Note: the PDK is modified. The flow below ran on ASAP7 with modified .lib files, in which the cells' delays, pin capacitances and power were randomly rescaled. The results are therefore not those of the original ASAP7. The other PDK files (.lef, .gds, wire RC) are unchanged.

[src/rtl/data_mem_responder.sv]
// rtl/data_mem_responder.sv - multi-cycle data-memory responder with pipeline stall
module data_mem_responder #(
  parameter int DEPTH_WORDS = 64,
  parameter int LATENCY     = 2,
  parameter int TEST_ADDR   = 0
) (
  input  logic        clk,
  input  logic        reset,
  input  logic [31:0] req_addr,
  input  logic [31:0] req_wdata,
  input  logic        req_we,
  input  logic        req_re,
  output logic        stall,
  output logic [31:0] rd_data,
  output logic        rd_valid,
  output logic        misalign_err,
  output logic [15:0] test_value
);

  localparam int            AW       = $clog2(DEPTH_WORDS);
  localparam bit            ZERO_LAT = (LATENCY == 0);
  localparam logic [3:0]    CNT_INIT = (LATENCY > 0) ? 4'(LATENCY - 1) : 4'd0;
  localparam logic [AW-1:0] TEST_IDX = AW'((TEST_ADDR / 4) % DEPTH_WORDS);

  typedef enum logic [1:0] {
    S_IDLE,
    S_BUSY,
    S_DONE
  } state_t;

  state_t        state;
  logic [3:0]    cnt;
  logic [31:0]   cap_addr;
  logic [31:0]   cap_wdata;
  logic          cap_we;
  logic [31:0]   mem [DEPTH_WORDS];

  logic          req;
  logic          do_access;
  logic          acc_we;
  logic [31:0]   acc_addr;
  logic [31:0]   acc_wdata;
  logic [AW-1:0] acc_idx;
  logic          acc_mis;
  logic          unused_addr_hi;

  assign req   = req_we | req_re;
  assign stall = ((state == S_IDLE) && req) || (state == S_BUSY);

  // Select the access operands: with zero latency the access happens on the
  // same edge that accepts the request, so the live inputs are used.
  always_comb begin
    acc_addr  = cap_addr;
    acc_wdata = cap_wdata;
    acc_we    = cap_we;
    do_access = 1'b0;
    if (state == S_IDLE) begin
      acc_addr  = req_addr;
      acc_wdata = req_wdata;
      acc_we    = req_we;
      do_access = req && ZERO_LAT;
    end else if (state == S_BUSY) begin
      do_access = (cnt == 4'd0);
    end
  end

  assign acc_idx        = acc_addr[AW+1:2];
  assign acc_mis        = |acc_addr[1:0];
  assign unused_addr_hi = ^acc_addr[31:AW+2];
  assign test_value     = mem[TEST_IDX][15:0];

  // Sequencer: accept a request in IDLE, count wait cycles, pulse completion.
  always_ff @(posedge clk) begin
    if (reset) begin
      state        <= S_IDLE;
      cnt          <= 4'd0;
      cap_addr     <= '0;
      cap_wdata    <= '0;
      cap_we       <= 1'b0;
      rd_data      <= '0;
      rd_valid     <= 1'b0;
      misalign_err <= 1'b0;
    end else begin
      rd_valid     <= 1'b0;
      misalign_err <= 1'b0;
      case (state)
        S_IDLE: begin
          if (req) begin
            cap_addr  <= req_addr;
            cap_wdata <= req_wdata;
            cap_we    <= req_we;
            if (ZERO_LAT) begin
              state <= S_DONE;
            end else begin
              state <= S_BUSY;
              cnt   <= CNT_INIT;
            end
          end
        end
        S_BUSY: begin
          if (cnt == 4'd0) state <= S_DONE;
          else             cnt   <= cnt - 4'd1;
        end
        S_DONE:  state <= S_IDLE;
        default: state <= S_IDLE;
      endcase
      if (do_access) begin
        rd_valid     <= 1'b1;
        misalign_err <= acc_mis;
        if (acc_mis)      rd_data <= '0;
        else if (!acc_we) rd_data <= mem[acc_idx];
      end
    end
  end

  // Storage array: cleared on reset, written only by aligned stores.
  always_ff @(posedge clk) begin
    if (reset) begin
      for (int i = 0; i < DEPTH_WORDS; i++) mem[i] <= '0;
    end else if (do_access && acc_we && !acc_mis) begin
      mem[acc_idx] <= acc_wdata;
    end
  end

endmodule

[config.mk]
export PLATFORM = asap7
export DESIGN_NAME = data_mem_responder
export DESIGN_NICKNAME = d
export VERILOG_FILES = /design/src/rtl/data_mem_responder.sv
export SDC_FILE = /design/constraint.sdc
export NUM_CORES = 2
export LEC_CHECK = 0
export BUFFER_PORTS_ARGS = -buffer_cell BUFx2_ASAP7_75t_R
export CORE_MARGIN = 1
export CORE_UTILIZATION = 60
export CORNER = TC
export DETAILED_ROUTE_END_ITERATION = 7
export GPL_ROUTABILITY_DRIVEN = 0
export PLACE_DENSITY = 0.79
export SYNTH_ARGS = -nofsm -noshare
export SYNTH_HDL_FRONTEND = slang
export SYNTH_SLANG_ARGS = --single-unit
export TC_NLDM_LIB_FILES = /design/modified/asap7sc7p5t_AO_RVT_TT_nldm_211120.lib /design/modified/asap7sc7p5t_INVBUF_RVT_TT_nldm_220122.lib /design/modified/asap7sc7p5t_OA_RVT_TT_nldm_211120.lib /design/modified/asap7sc7p5t_SIMPLE_RVT_TT_nldm_211120.lib /design/modified/asap7sc7p5t_SEQ_RVT_TT_nldm_220123.lib
[constraint.sdc]
# times in ps, capacitances in fF
create_clock -name clk -period 395 [get_ports clk]
set_input_delay 0 -clock clk [delete_from_list [all_inputs] [get_ports clk]]
set_output_delay 0 -clock clk [all_outputs]
set_load 5 [all_outputs]
[asap7_excerpts/config.mk]
# Excerpt of asap7/config.mk
# A value set with ?= is a default, which the design's own settings replace.
export DONT_USE_CELLS          = *x1p*_ASAP7* *xp*_ASAP7*
export DONT_USE_CELLS          += SDF* ICG*
export IO_PLACER_H             ?= M4
export IO_PLACER_V             ?= M5
export PLACE_DENSITY ?= 0.60
export MIN_ROUTING_LAYER       ?= M2
export MIN_CLK_ROUTING_LAYER   ?= M4
export MAX_ROUTING_LAYER       ?= M7
[asap7_excerpts/tech.lef]
# Excerpt of asap7/lef/asap7_tech_1x_201209.lef
LAYER M1
  TYPE ROUTING ;
  DIRECTION VERTICAL ;
  PITCH 0.036 ;
  WIDTH 0.018 ;
END M1
LAYER M2
  TYPE ROUTING ;
  DIRECTION HORIZONTAL ;
  WIDTH 0.018 ;
  PITCH 0.045 0.036 ;
END M2
LAYER M3
  TYPE ROUTING ;
  DIRECTION VERTICAL ;
  PITCH 0.036 ;
  WIDTH 0.018 ;
END M3
LAYER M4
  TYPE ROUTING ;
  DIRECTION HORIZONTAL ;
  PITCH 0.048 ;
  WIDTH 0.024 ;
END M4
LAYER M5
  TYPE ROUTING ;
  DIRECTION VERTICAL ;
  PITCH 0.048 ;
  WIDTH 0.024 ;
END M5
LAYER M6
  TYPE ROUTING ;
  DIRECTION HORIZONTAL ;
  PITCH 0.064 ;
  WIDTH 0.032 ;
END M6
LAYER M7
  TYPE ROUTING ;
  DIRECTION VERTICAL ;
  PITCH 0.064 ;
  WIDTH 0.032 ;
  TYPE ROUTING ;
  DIRECTION VERTICAL ;
END M7
# Excerpt of asap7/lef/asap7sc7p5t_28_R_1x_220121a.lef
SITE asap7sc7p5t
  CLASS CORE ;
  SIZE 0.054 BY 0.270 ;
END asap7sc7p5t
[asap7_excerpts/setRC.tcl]
# Excerpt of asap7/setRC.tcl
# Resistance in kohm and capacitance in fF, per um of wire. Final timing uses extracted values instead.
set_layer_rc -layer M2 -resistance 4.62311E-02 -capacitance 1.84542E-01
set_layer_rc -layer M3 -resistance 3.63251E-02 -capacitance 1.53955E-01
set_layer_rc -layer M4 -resistance 2.03083E-02 -capacitance 1.89434E-01
set_layer_rc -layer M5 -resistance 1.93005E-02 -capacitance 1.71593E-01
set_layer_rc -layer M6 -resistance 1.18619E-02 -capacitance 1.76146E-01
set_layer_rc -layer M7 -resistance 1.25311E-02 -capacitance 1.47030E-01
set_wire_rc -signal -resistance 3.23151E-02 -capacitance 1.73323E-01
set_wire_rc -clock -resistance 5.13971E-02 -capacitance 1.44549E-01
[asap7_excerpts/modified/cells.lib]
/* Modified .lib (not the original ASAP7 values) */
/* An excerpt, not the whole library; the values are the modified ones that the flow read. It holds,
   for a selection of cell families, the type with the most total area after synthesis. It also
   covers part of the worst setup path after synthesis. Delay tables are given for some arcs of that
   path, cut to the rows and columns near its slews and loads. Further tables are examples, with
   their first few index points only. All files have the units and conditions of the first.
   Everything else is left out. */
/* /design/modified/asap7sc7p5t_AO_RVT_TT_nldm_211120.lib (modified) */
library (asap7sc7p5t_AO_RVT_TT_nldm_211120) {
  delay_model : table_lookup;
  capacitive_load_unit (1,ff);
  leakage_power_unit : "1pW";
  time_unit : "1ps";
  voltage_unit : "1V";
  input_threshold_pct_fall : 50;
  input_threshold_pct_rise : 50;
  nom_voltage : 0.7;
  output_threshold_pct_fall : 50;
  output_threshold_pct_rise : 50;
  slew_lower_threshold_pct_fall : 10;
  slew_lower_threshold_pct_rise : 10;
  slew_upper_threshold_pct_fall : 90;
  slew_upper_threshold_pct_rise : 90;
  lu_table_template (delay_template_7x7_x1) {
    variable_1 : input_net_transition;
    variable_2 : total_output_net_capacitance;
  }
  cell (AO21x1_ASAP7_75t_R) {
    area : 0.08748;
    leakage_power () {
      value : 107.986;
    }
    pin (Y) {
      direction : output;
      function : "(A1 * A2) + (B)";
      timing () {
        related_pin : "A1";
        timing_sense : positive_unate;
        timing_type : combinational;
        cell_rise (delay_template_7x7_x1) {
          index_1 ("5, 10");
          index_2 ("0.72, 1.44");
          values ( \
            "14.8091, 17.7157", \
            "15.7931, 18.6983" \
          );
        }
      }
    }
    pin (A1) {
      direction : input;
      capacitance : 0.589387;
    }
    pin (A2) {
      direction : input;
      capacitance : 0.604221;
    }
    pin (B) {
      direction : input;
      capacitance : 0.604981;
    }
  }
}
/* /design/modified/asap7sc7p5t_INVBUF_RVT_TT_nldm_220122.lib (modified) */
library (asap7sc7p5t_INVBUF_RVT_TT_nldm_211120) {
  lu_table_template (delay_template_7x7_x1) {
    variable_1 : input_net_transition;
    variable_2 : total_output_net_capacitance;
  }
  cell (BUFx2_ASAP7_75t_R) {
    area : 0.0729;
    leakage_power () {
      value : 96.8625;
    }
    pin (Y) {
      direction : output;
      function : "A";
    }
    pin (A) {
      direction : input;
      capacitance : 0.598392;
    }
  }
  cell (BUFx6f_ASAP7_75t_R) {
    area : 0.1458;
    pin (Y) {
      direction : output;
      function : "A";
      timing () {
        related_pin : "A";
        timing_sense : positive_unate;
        timing_type : combinational;
        cell_fall (delay_template_7x7_x1) {
          index_1 ("10, 20, 40, 80");
          index_2 ("5.76, 11.52");
          values ( \
            "18.9394, 22.5184", \
            "22.305, 25.8844", \
            "28.1222, 31.8259", \
            "36.2076, 40.066" \
          );
        }
      }
    }
    pin (A) {
      direction : input;
      capacitance : 1.34721;
    }
  }
  cell (INVx1_ASAP7_75t_R) {
    area : 0.04374;
    leakage_power () {
      value : 25.5794;
    }
    pin (Y) {
      direction : output;
      function : "!A";
    }
    pin (A) {
      direction : input;
      capacitance : 0.675722;
    }
  }
  cell (INVx2_ASAP7_75t_R) {
    area : 0.05832;
    pin (Y) {
      direction : output;
      function : "!A";
      timing () {
        related_pin : "A";
        timing_sense : negative_unate;
        timing_type : combinational;
        cell_fall (delay_template_7x7_x1) {
          index_1 ("20, 40");
          index_2 ("1.44, 2.88, 5.76");
          values ( \
            "8.44368, 11.4201, 15.9339", \
            "11.0878, 15.2017, 21.3237" \
          );
        }
      }
    }
    pin (A) {
      direction : input;
      capacitance : 1.30016;
    }
  }
}
/* /design/modified/asap7sc7p5t_OA_RVT_TT_nldm_211120.lib (modified) */
library (asap7sc7p5t_OA_RVT_TT_nldm_211120) {
  lu_table_template (delay_template_7x7_x1) {
    variable_1 : input_net_transition;
    variable_2 : total_output_net_capacitance;
  }
  power_lut_template (power_template_7x7_x1) {
    variable_1 : input_transition_time;
    variable_2 : total_output_net_capacitance;
  }
  cell (OAI21x1_ASAP7_75t_R) {
    area : 0.11664;
    leakage_power () {
      value : 72.8442;
    }
    pin (Y) {
      direction : output;
      function : "(!A1 * !A2) + (!B)";
      timing () {
        related_pin : "A2";
        timing_sense : negative_unate;
        timing_type : combinational;
        cell_rise (delay_template_7x7_x1) {
          index_1 ("5, 10, 20");
          index_2 ("0.72, 1.44");
          values ( \
            "9.60895, 12.2465", \
            "10.8725, 13.5175", \
            "13.1672, 16.0041" \
          );
        }
      }
      internal_power () {
        related_pin : "B";
        when : "(!A1 * A2)";
        rise_power (power_template_7x7_x1) {
          index_1 ("5, 10, 20");
          index_2 ("0.72, 1.44, 2.88");
          values ( \
            "0.22101, 0.223384, 0.227198", \
            "0.214573, 0.218872, 0.220435", \
            "0.211775, 0.213032, 0.217988" \
          );
        }
      }
    }
    pin (A1) {
      direction : input;
      capacitance : 1.29038;
    }
    pin (A2) {
      direction : input;
      capacitance : 1.1049;
    }
    pin (B) {
      direction : input;
      capacitance : 1.4508;
    }
  }
}
/* /design/modified/asap7sc7p5t_SIMPLE_RVT_TT_nldm_211120.lib (modified) */
library (asap7sc7p5t_SIMPLE_RVT_TT_nldm_211120) {
  lu_table_template (delay_template_7x7_x1) {
    variable_1 : input_net_transition;
    variable_2 : total_output_net_capacitance;
  }
  power_lut_template (power_template_7x7_x1) {
    variable_1 : input_transition_time;
    variable_2 : total_output_net_capacitance;
  }
  cell (AND4x1_ASAP7_75t_R) {
    area : 0.10206;
    leakage_power () {
      value : 57.1192;
    }
    pin (Y) {
      direction : output;
      function : "(A * B * C * D)";
      timing () {
        related_pin : "A";
        timing_sense : positive_unate;
        timing_type : combinational;
        cell_rise (delay_template_7x7_x1) {
          index_1 ("5, 10");
          index_2 ("0.72, 1.44");
          values ( \
            "22.1896, 25.6652", \
            "23.1407, 26.646" \
          );
        }
      }
    }
    pin (A) {
      direction : input;
      capacitance : 0.856253;
    }
    pin (B) {
      direction : input;
      capacitance : 0.79563;
    }
    pin (C) {
      direction : input;
      capacitance : 0.790998;
    }
    pin (D) {
      direction : input;
      capacitance : 0.817602;
    }
  }
  cell (NAND2x1_ASAP7_75t_R) {
    area : 0.08748;
    leakage_power () {
      value : 65.6896;
    }
    pin (Y) {
      direction : output;
      function : "(!A) + (!B)";
      timing () {
        related_pin : "A";
        timing_sense : negative_unate;
        timing_type : combinational;
        cell_rise (delay_template_7x7_x1) {
          index_1 ("5, 10, 20");
          index_2 ("2.88, 5.76, 11.52");
          values ( \
            "14.1509, 22.6325, 39.5005", \
            "15.478, 23.9659, 40.8593", \
            "18.1952, 26.6826, 43.574" \
          );
        }
      }
    }
    pin (A) {
      direction : input;
      capacitance : 1.25753;
    }
    pin (B) {
      direction : input;
      capacitance : 1.25772;
    }
  }
  cell (NOR2x1_ASAP7_75t_R) {
    area : 0.08748;
    leakage_power () {
      value : 50.0583;
    }
    pin (Y) {
      direction : output;
      function : "(!A * !B)";
      timing () {
        related_pin : "A";
        timing_sense : negative_unate;
        timing_type : combinational;
        cell_rise (delay_template_7x7_x1) {
          index_1 ("5, 10, 20");
          index_2 ("0.72, 1.44, 2.88");
          values ( \
            "8.83134, 11.501, 16.7604", \
            "10.2621, 12.9529, 18.2395", \
            "12.5337, 15.5278, 20.8429" \
          );
        }
      }
    }
    pin (A) {
      direction : input;
      capacitance : 1.15156;
    }
    pin (B) {
      direction : input;
      capacitance : 1.16976;
    }
  }
  cell (OR3x1_ASAP7_75t_R) {
    area : 0.08748;
    leakage_power () {
      value : 40.5025;
    }
    pin (Y) {
      direction : output;
      function : "(A) + (B) + (C)";
      internal_power () {
        related_pin : "C";
        rise_power (power_template_7x7_x1) {
          index_1 ("5, 10");
          index_2 ("0.72, 1.44");
          values ( \
            "0.0801767, 0.0835312", \
            "0.0772205, 0.0805127" \
          );
        }
      }
    }
    pin (A) {
      direction : input;
      capacitance : 0.597424;
    }
    pin (B) {
      direction : input;
      capacitance : 0.558593;
    }
    pin (C) {
      direction : input;
      capacitance : 0.558881;
    }
  }
  cell (OR5x1_ASAP7_75t_R) {
    area : 0.11664;
    pin (Y) {
      direction : output;
      function : "(A) + (B) + (C) + (D) + (E)";
      timing () {
        related_pin : "E";
        timing_sense : positive_unate;
        timing_type : combinational;
        cell_fall (delay_template_7x7_x1) {
          index_1 ("10, 20");
          index_2 ("0.72, 1.44");
          values ( \
            "38.1547, 41.8618", \
            "39.7001, 43.4115" \
          );
        }
      }
    }
    pin (A) {
      direction : input;
      capacitance : 0.521828;
    }
    pin (B) {
      direction : input;
      capacitance : 0.474364;
    }
    pin (C) {
      direction : input;
      capacitance : 0.472686;
    }
    pin (D) {
      direction : input;
      capacitance : 0.473322;
    }
    pin (E) {
      direction : input;
      capacitance : 0.511003;
    }
  }
}
/* /design/modified/asap7sc7p5t_SEQ_RVT_TT_nldm_220123.lib (modified) */
library (asap7sc7p5t_SEQ_RVT_TT_nldm_220123) {
  lu_table_template (delay_template_7x7) {
    variable_1 : input_net_transition;
    variable_2 : total_output_net_capacitance;
  }
  power_lut_template (passive_power_template_7x1) {
    variable_1 : input_transition_time;
  }
  cell (DFFHQNx1_ASAP7_75t_R) {
    area : 0.2916;
    leakage_power () {
      value : 176.897;
    }
    pin (QN) {
      direction : output;
      function : "IQN";
      timing () {
        related_pin : "CLK";
        timing_sense : non_unate;
        timing_type : rising_edge;
        cell_rise (delay_template_7x7) {
          index_1 ("5, 10");
          index_2 ("0.72, 1.44, 2.88");
          values ( \
            "29.0691, 32.0903, 37.0108", \
            "30.139, 33.1636, 38.0852" \
          );
        }
      }
    }
    pin (CLK) {
      direction : input;
      capacitance : 0.579178;
      internal_power () {
        when : "(!D * !QN)";
        fall_power (passive_power_template_7x1) {
          index_1 ("5, 10");
          values ( \
            "0.568099, 0.564701" \
          );
        }
      }
    }
    pin (D) {
      direction : input;
      capacitance : 0.681763;
    }
    ff (IQN,IQNN) {
      clocked_on : "CLK";
      next_state : "!D";
    }
  }
}
# results with the modified .lib
### Word level (Yosys, flattened, before mapping)

Memory sizes are Yosys's and may differ from the RTL's.
Index checks and enable logic that the tools add are counted.
Widths: inputs -> output; s select.

| cells by class | value |
|---|---|
| eq/ne operators | 5 |
| bitwise operators | 2 |
| $lt $le $gt $ge | 0 |
| muxes and demuxes | 22 |
| multiply operators | 0 |
| shifts and indexed selects | 0 |
| add/sub/neg operators | 1 |
| divide/modulo/power cells | 0 |
| reductions and logical operators | 15 |

Operator list:

| operator | number |
|---|---|
| $mux 32 | 4 |
| $reduce_or 32->1 | 1 |
| $mux 1 | 10 |
| $mux 4 | 2 |
| $mux 8 | 1 |
| $pmux 4 s2 | 1 |
| $mux 6 | 1 |
| $reduce_and 2->1 | 3 |
| $logic_not 4->1 | 1 |
| $mux 2 | 2 |
| $ne 2x1->1 const B | 2 |
| $ne 2x2->1 const B | 2 |
| $pmux 2 s2 | 1 |
| $reduce_or 2->1 | 2 |
| $sub 4x1->4 const B | 1 |
| $logic_and 1x1->1 | 3 |
| $reduce_and 3->1 | 1 |
| $eq 2x1->1 const B | 1 |
| $logic_not 2->1 | 1 |
| $reduce_bool 2->1 | 1 |
| $logic_not 1->1 | 1 |
| $logic_or 1x1->1 | 1 |
| $not 1->1 | 1 |
| $or 1x1->1 | 1 |

| storage, ports and cells | value |
|---|---|
| ROM bits | 0 |
| memories | 1 |
| word-level logic and storage cells | 54 |
| output and inout bits | 51 |
| bits in writable memories | 2,048 |
| bits of input ports | 68 |
| bits in latches | 0 |
| bits in registers | 81 |

Memories:

| name | depth | width | read ports | clocked after Yosys merged registers in | wr ports | line | RTL |
|---|---|---|---|---|---|---|---|
| mem | 64 | 32 | 2 | 0 | 64 | 36 | `logic [31:0] mem [DEPTH_WORDS];` |

### Longest topological paths before layout

| depth | value |
|---|---|
| depth after elaboration | 10 |
| gate-level depth with buffers | 12 |

### Least setup slack after synthesis

OpenSTA, ideal clock, no wires.

| timing path | value |
|---|---|
| kind | register to register |
| from | register state[0] |
| to | memory mem[0][10] |
| cell stages (with the launch flop) | 11 |
| arrival | 309.2 ps |
| path slack | 72.5 ps |
| buffers on the path | 5 |
| required time | 381.8 ps |
| cells stage by stage | DFFHQNx1 > BUFx4f > INVx2 > OR5x1 > BUFx2 > BUFx3 > NAND2x1 > BUFx3 > NAND2x1 > BUFx6f > OAI21x1 |

RTL lines:

| item | line | RTL |
|---|---|---|
| start: declaration | 31 | `state_t state;` |
| start signal: assignment | 75 | `state <= S_IDLE;` |
| start signal: assignment | 93 | `state <= S_DONE;` |
| start signal: assignment | 95 | `state <= S_BUSY;` |
| end: declaration | 36 |  |

### Final worst setup path

| timing path | value |
|---|---|
| from | register state[1] |
| to | register rd_data[26] |

| on the way | value |
|---|---|
| word-level cells in the longest chain between the ends | 5 |

Ends and longest elaborated chain:

| item | line | RTL |
|---|---|---|
| $logic_not 2->1 | 57 | `if (state == S_IDLE) begin` |
| $mux 8 | 57 |  |
| $mem_v2 64x32 or $reduce_or 2->1 (tied branches) | n/a |  |
| $mux 32 or $ne 2x1->1 (tied branches) | n/a |  |
| $mux 32 or $reduce_and 2->1 (tied branches) | n/a |  |
| end signal: assignment | 111 | `else if (!acc_we) rd_data <= mem[acc_idx];` |
| end: declaration | 14 | `output logic [31:0] rd_data,` |

Parallel ways exist; a longest one is shown, timed or not. The select of a mux whose other input is x is not followed.
A chain may end at the register's enable or synchronous reset.

### Cells and area after synthesis, for the excerpt's cell types

Cells by type:

| cell type | number | total area (µm²) |
|---|---|---|
| DFFHQNx1 | 2,129 | 620.816 |
| OAI21x1 | 2,052 | 239.345 |
| OR3x1 | 2,070 | 181.084 |
| AO21x1 | 1,204 | 105.326 |
| BUFx2 | 995 | 72.536 |
| BUFx6f | 238 | 34.700 |
| AND4x1 | 272 | 27.760 |
| NAND2x1 | 126 | 11.022 |
| NOR2x1 | 39 | 3.412 |
| INVx1 | 62 | 2.712 |
| OR5x1 | 2 | 0.233 |
| INVx2 | 1 | 0.058 |
| types not in the excerpt (22) | 1,300 | 157.872 |
| total | 10,490 | 1,456.877 |

### Worst setup path after synthesis, arc by arc

OpenSTA, ideal clock, no wires.

| start of the path | value |
|---|---|
| kind | register to register |
| clock arrival at the launching flip-flop | 0.0 ps |

Arcs:

| cell type | arc | transitions | input slew (ps) | load capacitance (fF) | arc delay (ps) | arrival at the output (ps) |
|---|---|---|---|---|---|---|
| DFFHQNx1 | CLK->QN | rise->rise | 0.0 | 1.12 | 29.7 | 29.7 |
| BUFx4f | A->Y | rise->rise | 13.5 | 8.51 | 24.2 | 53.9 |
| INVx2 | A->Y | rise->fall | 21.5 | 4.32 | 14.0 | 67.9 |
| OR5x1 | E->Y | fall->fall | 16.4 | 0.60 | 38.5 | 106.5 |
| BUFx2 | A->Y | fall->fall | 12.5 | 3.78 | 24.5 | 130.9 |
| BUFx3 | A->Y | fall->fall | 16.4 | 6.43 | 26.1 | 157.0 |
| NAND2x1 | A->Y | fall->rise | 18.0 | 9.54 | 37.2 | 194.2 |
| BUFx3 | A->Y | rise->rise | 66.8 | 14.13 | 46.1 | 240.4 |
| NAND2x1 | B->Y | rise->fall | 43.8 | 6.42 | 26.4 | 266.8 |
| BUFx6f | A->Y | fall->fall | 35.4 | 11.05 | 30.2 | 296.9 |
| OAI21x1 | A2->Y | fall->rise | 17.0 | 0.68 | 12.3 | 309.2 |

| end of the path | value |
|---|---|
| arrival | 309.2 ps |
| required time | 381.8 ps |
| path slack | 72.5 ps |

# results with the modified .lib
==> results.cfg <==
[timing]
worst_slack_ps = -19.6
post-route-period-util_pct = 105
slew_headroom_pct = -19.3
worst_slew_pin_slew_ps = 382
finalSetupViolCount = 132
clock.fmax_ghz = 2.41
post-route-min-period_ps = 415
slew_viol_final = 280
hold_violations = 0
setup-tns-final_ps = -601
final.setup_skew_ps = 17.4
rsz0062_at_grt = yes

[critical_path]
worstSetupStartpointType = flip-flop
path_class = reg -> reg
cp.required_ps = 486
cp_max_fo = 42
worstSetupEndpointType = flip-flop
cp_data_arrival_time_ps = 506

[logic_synthesis]
yosysUniqueCellTypes = 34
ys_ff_latch = 2129
syn_area_mm2 = 0.00146
seq_area_frac_synth_pct = 42.6
syn_inst = 10500
synth_area_leaders = DFFHQNx1 (43%), OAI21x1 (16%), OR3x1 (12%), AO21x1 (7.2%), BUFx2 (5.0%)
syn_nets = 10600
syn_avg_cell_area_um2 = 0.139
yosysTopAreaCellShare_pct = 42.6
yosysWarnings = 1
yosysTopAreaCell = DFFHQNx1

[floorplanning]
die_w_um = 51.3
rows = 182
die_area_mm2 = 0.00263
die_h_um = 51.3
core_mm2 = 0.00242
initial_core_util_pct = 60.2
ios = 119

[detailed_routing]
via_count = 115000
drtIter0Drc = 3868
wl_per_cell_um = 4.37
drcViolationCount = 0
dr.pass1.iters = 7
vias_per_cell = 10.6
wirelength_mm = 47.4
drtAntennaViolNets = 0

[flow_run]
max_cap_viol_count = 0

[pwr]
power.density_mw_per_mm2 = 9280
clockPowerShare_pct = 38.3
power.internal_mw = 9.55
p_leak_nw = 1040
p_sw_mw = 4.59
comb_power_share_pct = 16.7
ir_drop_v = 0.00548
seqPwrFrac_pct = 45.0
switching_share_pct = 32.5

[finish]
final_common_cell = DFFHQNx1
layout_common_cells = DFFHQNx1 (2127), OR3x1 (2069), OAI21x1 (2052)
diodes = 0
areaGrowthSynthToFinish_pct = 4.55
fin_util_pct = 62.9
final_layout_size_suffix_gt1_share_pct = 20.5
final_nets = 10400

[clock_network]
clock_path_buffers = 3
cts_buffers = 108
clockRootBuffer = BUFx16f
cts_tree = done
path_clk_slew_ps = 26
numClockSinks = 2129
htreeDepth = 3
insertion_delay_ps = 117

[placed_design]
portBuffers = 94
place_ws_ps = -2.92
dp_hpwl_mm = 29.5

[global_route]
grt_pass1_wl_mm = 65.3
grt_usage_pct = 20.7
grt_pass1_vias = 98200
overflow = 0
grt_max_degree = 174

[min_path]
hold_class = in -> reg

[outcome]
violations = slew limit, setup timing
outcome = complete, but fails checks
## stage by stage
| step | instances | hold WS (ps) | instance area (um2) | power, mW |
|---|---|---|---|---|
| 3_3_place_gp | 10400 | 35.3 | 1440 | 8.80 |
| 2_1_floorplan | 10500 | 13.1 | 1460 | 8.20 |
| 5_1_grt | 10900 | 15.7 | 1520 | 14.2 |
| 6_report | 10900 | 15.7 | 1520 | 14.1 |
| 4_1_cts | 10900 | 0.0428 | 1520 | 14.0 |
| 3_5_place_dp | 10400 | 35.4 | 1440 | 8.82 |
## final cells by class
cell class              instances  area (um2)
fillers                     11000         897
multi-input cells            6987         719
flip-flops and latches       2129         621
repair buffers               1028         106
clock buffers                 153        53.3
well taps                     456        13.3
clock inverters                50        7.39
inverters                      63        2.77
## synth_stat cells
library cell  count
NAND3x1           1
INVx2             1
NAND2x1         126
AO31x2           52
AO21x1         1204
OA21x2          190
OR5x1             2
AND2x2           67
AND4x1          272
NOR2x1           39
AO221x1          38
AND3x1          259
OAI22x1          32
OR4x1            14
AOI21x1          12
BUFx6f          238
AND2x4           18
OA222x2          18
NAND2x2           3
OA211x2         127
INVx1            62
OAI21x1        2052
BUFx4f           30
OR3x2             1
OR3x1          2070
BUFx12f           8
AND4x2            8
OA22x2          301
BUFx2           995
OA33x2           40
AND5x1            6
DFFHQNx1       2129
OR2x2            35
BUFx3            40
## per-layer routing
metal | wire [um] | global-route usage, %
M2 | 12200 | 42.5
M3 | 22000 | 40.8
M4 | 10000 | 10.6
M5 | 2740 | 7.34
M6 | 178 | 0.526
M7 | 254 | 0.903
## what timing repair did
| action | in CTS | in global routing |
|---|---|---|
| hold endpoints to repair | 1143 | 0 |
| pin swaps | 0 | 2 |
| hold buffers | 280 | 0 |
| resized for setup | 15 | 43 |
| setup endpoints to repair | 38 | 450 |
| setup buffers | 0 | 6 |
## sequential cells by signal (all words and copies together) (netlist names)
name,cells
mem,2048
state,2
cap_we,1
cnt,4
rd_valid,1
cap_addr,8
misalign_err,1
cap_wdata,32
rd_data,32
## final timing paths
kind / startpoint / endpoint / slack [ps] / cells after the start
worst max-delay path: state[1] / rd_data[26] / -20 / 10
worst min-delay path: reset / mem[4][0] / 16 / 7
worst max register to register: state[1] / rd_data[26] / -20 / 10
worst min register to register: rd_data[4] / rd_data[4] / 36 / 1
## power groups by stage
stage / Sequential (mW) / Clock [mW] / Combinational (mW)
floorplan: 6.59 / 0 / 1.61
detailed placement: 6.60 / 0 / 2.22
finish: 6.36 / 5.42 / 2.36
global placement: 6.60 / 0 / 2.20
global route: 6.35 / 5.53 / 2.36
CTS: 6.38 / 5.35 / 2.27
## cells by family after synthesis
kind of cell	after synthesis	synth area share, %
compound gates	4066	31.3
simple gates	2921	17.9
flops	2129	42.6
buf+inv	1374	8.18
## worst max-delay path, cell delays in order, from the launching register on
cell and delay [ps]:
DFFHQNx2 49, AND2x6 34, OR3x1 41, BUFx12 36, BUFx12f 40, BUFx3 37
AO21x1 20, OA211x2 34, AO21x1 24, AND4x1 19, OAI22x1 13
(Power assumes the default switching activity.)
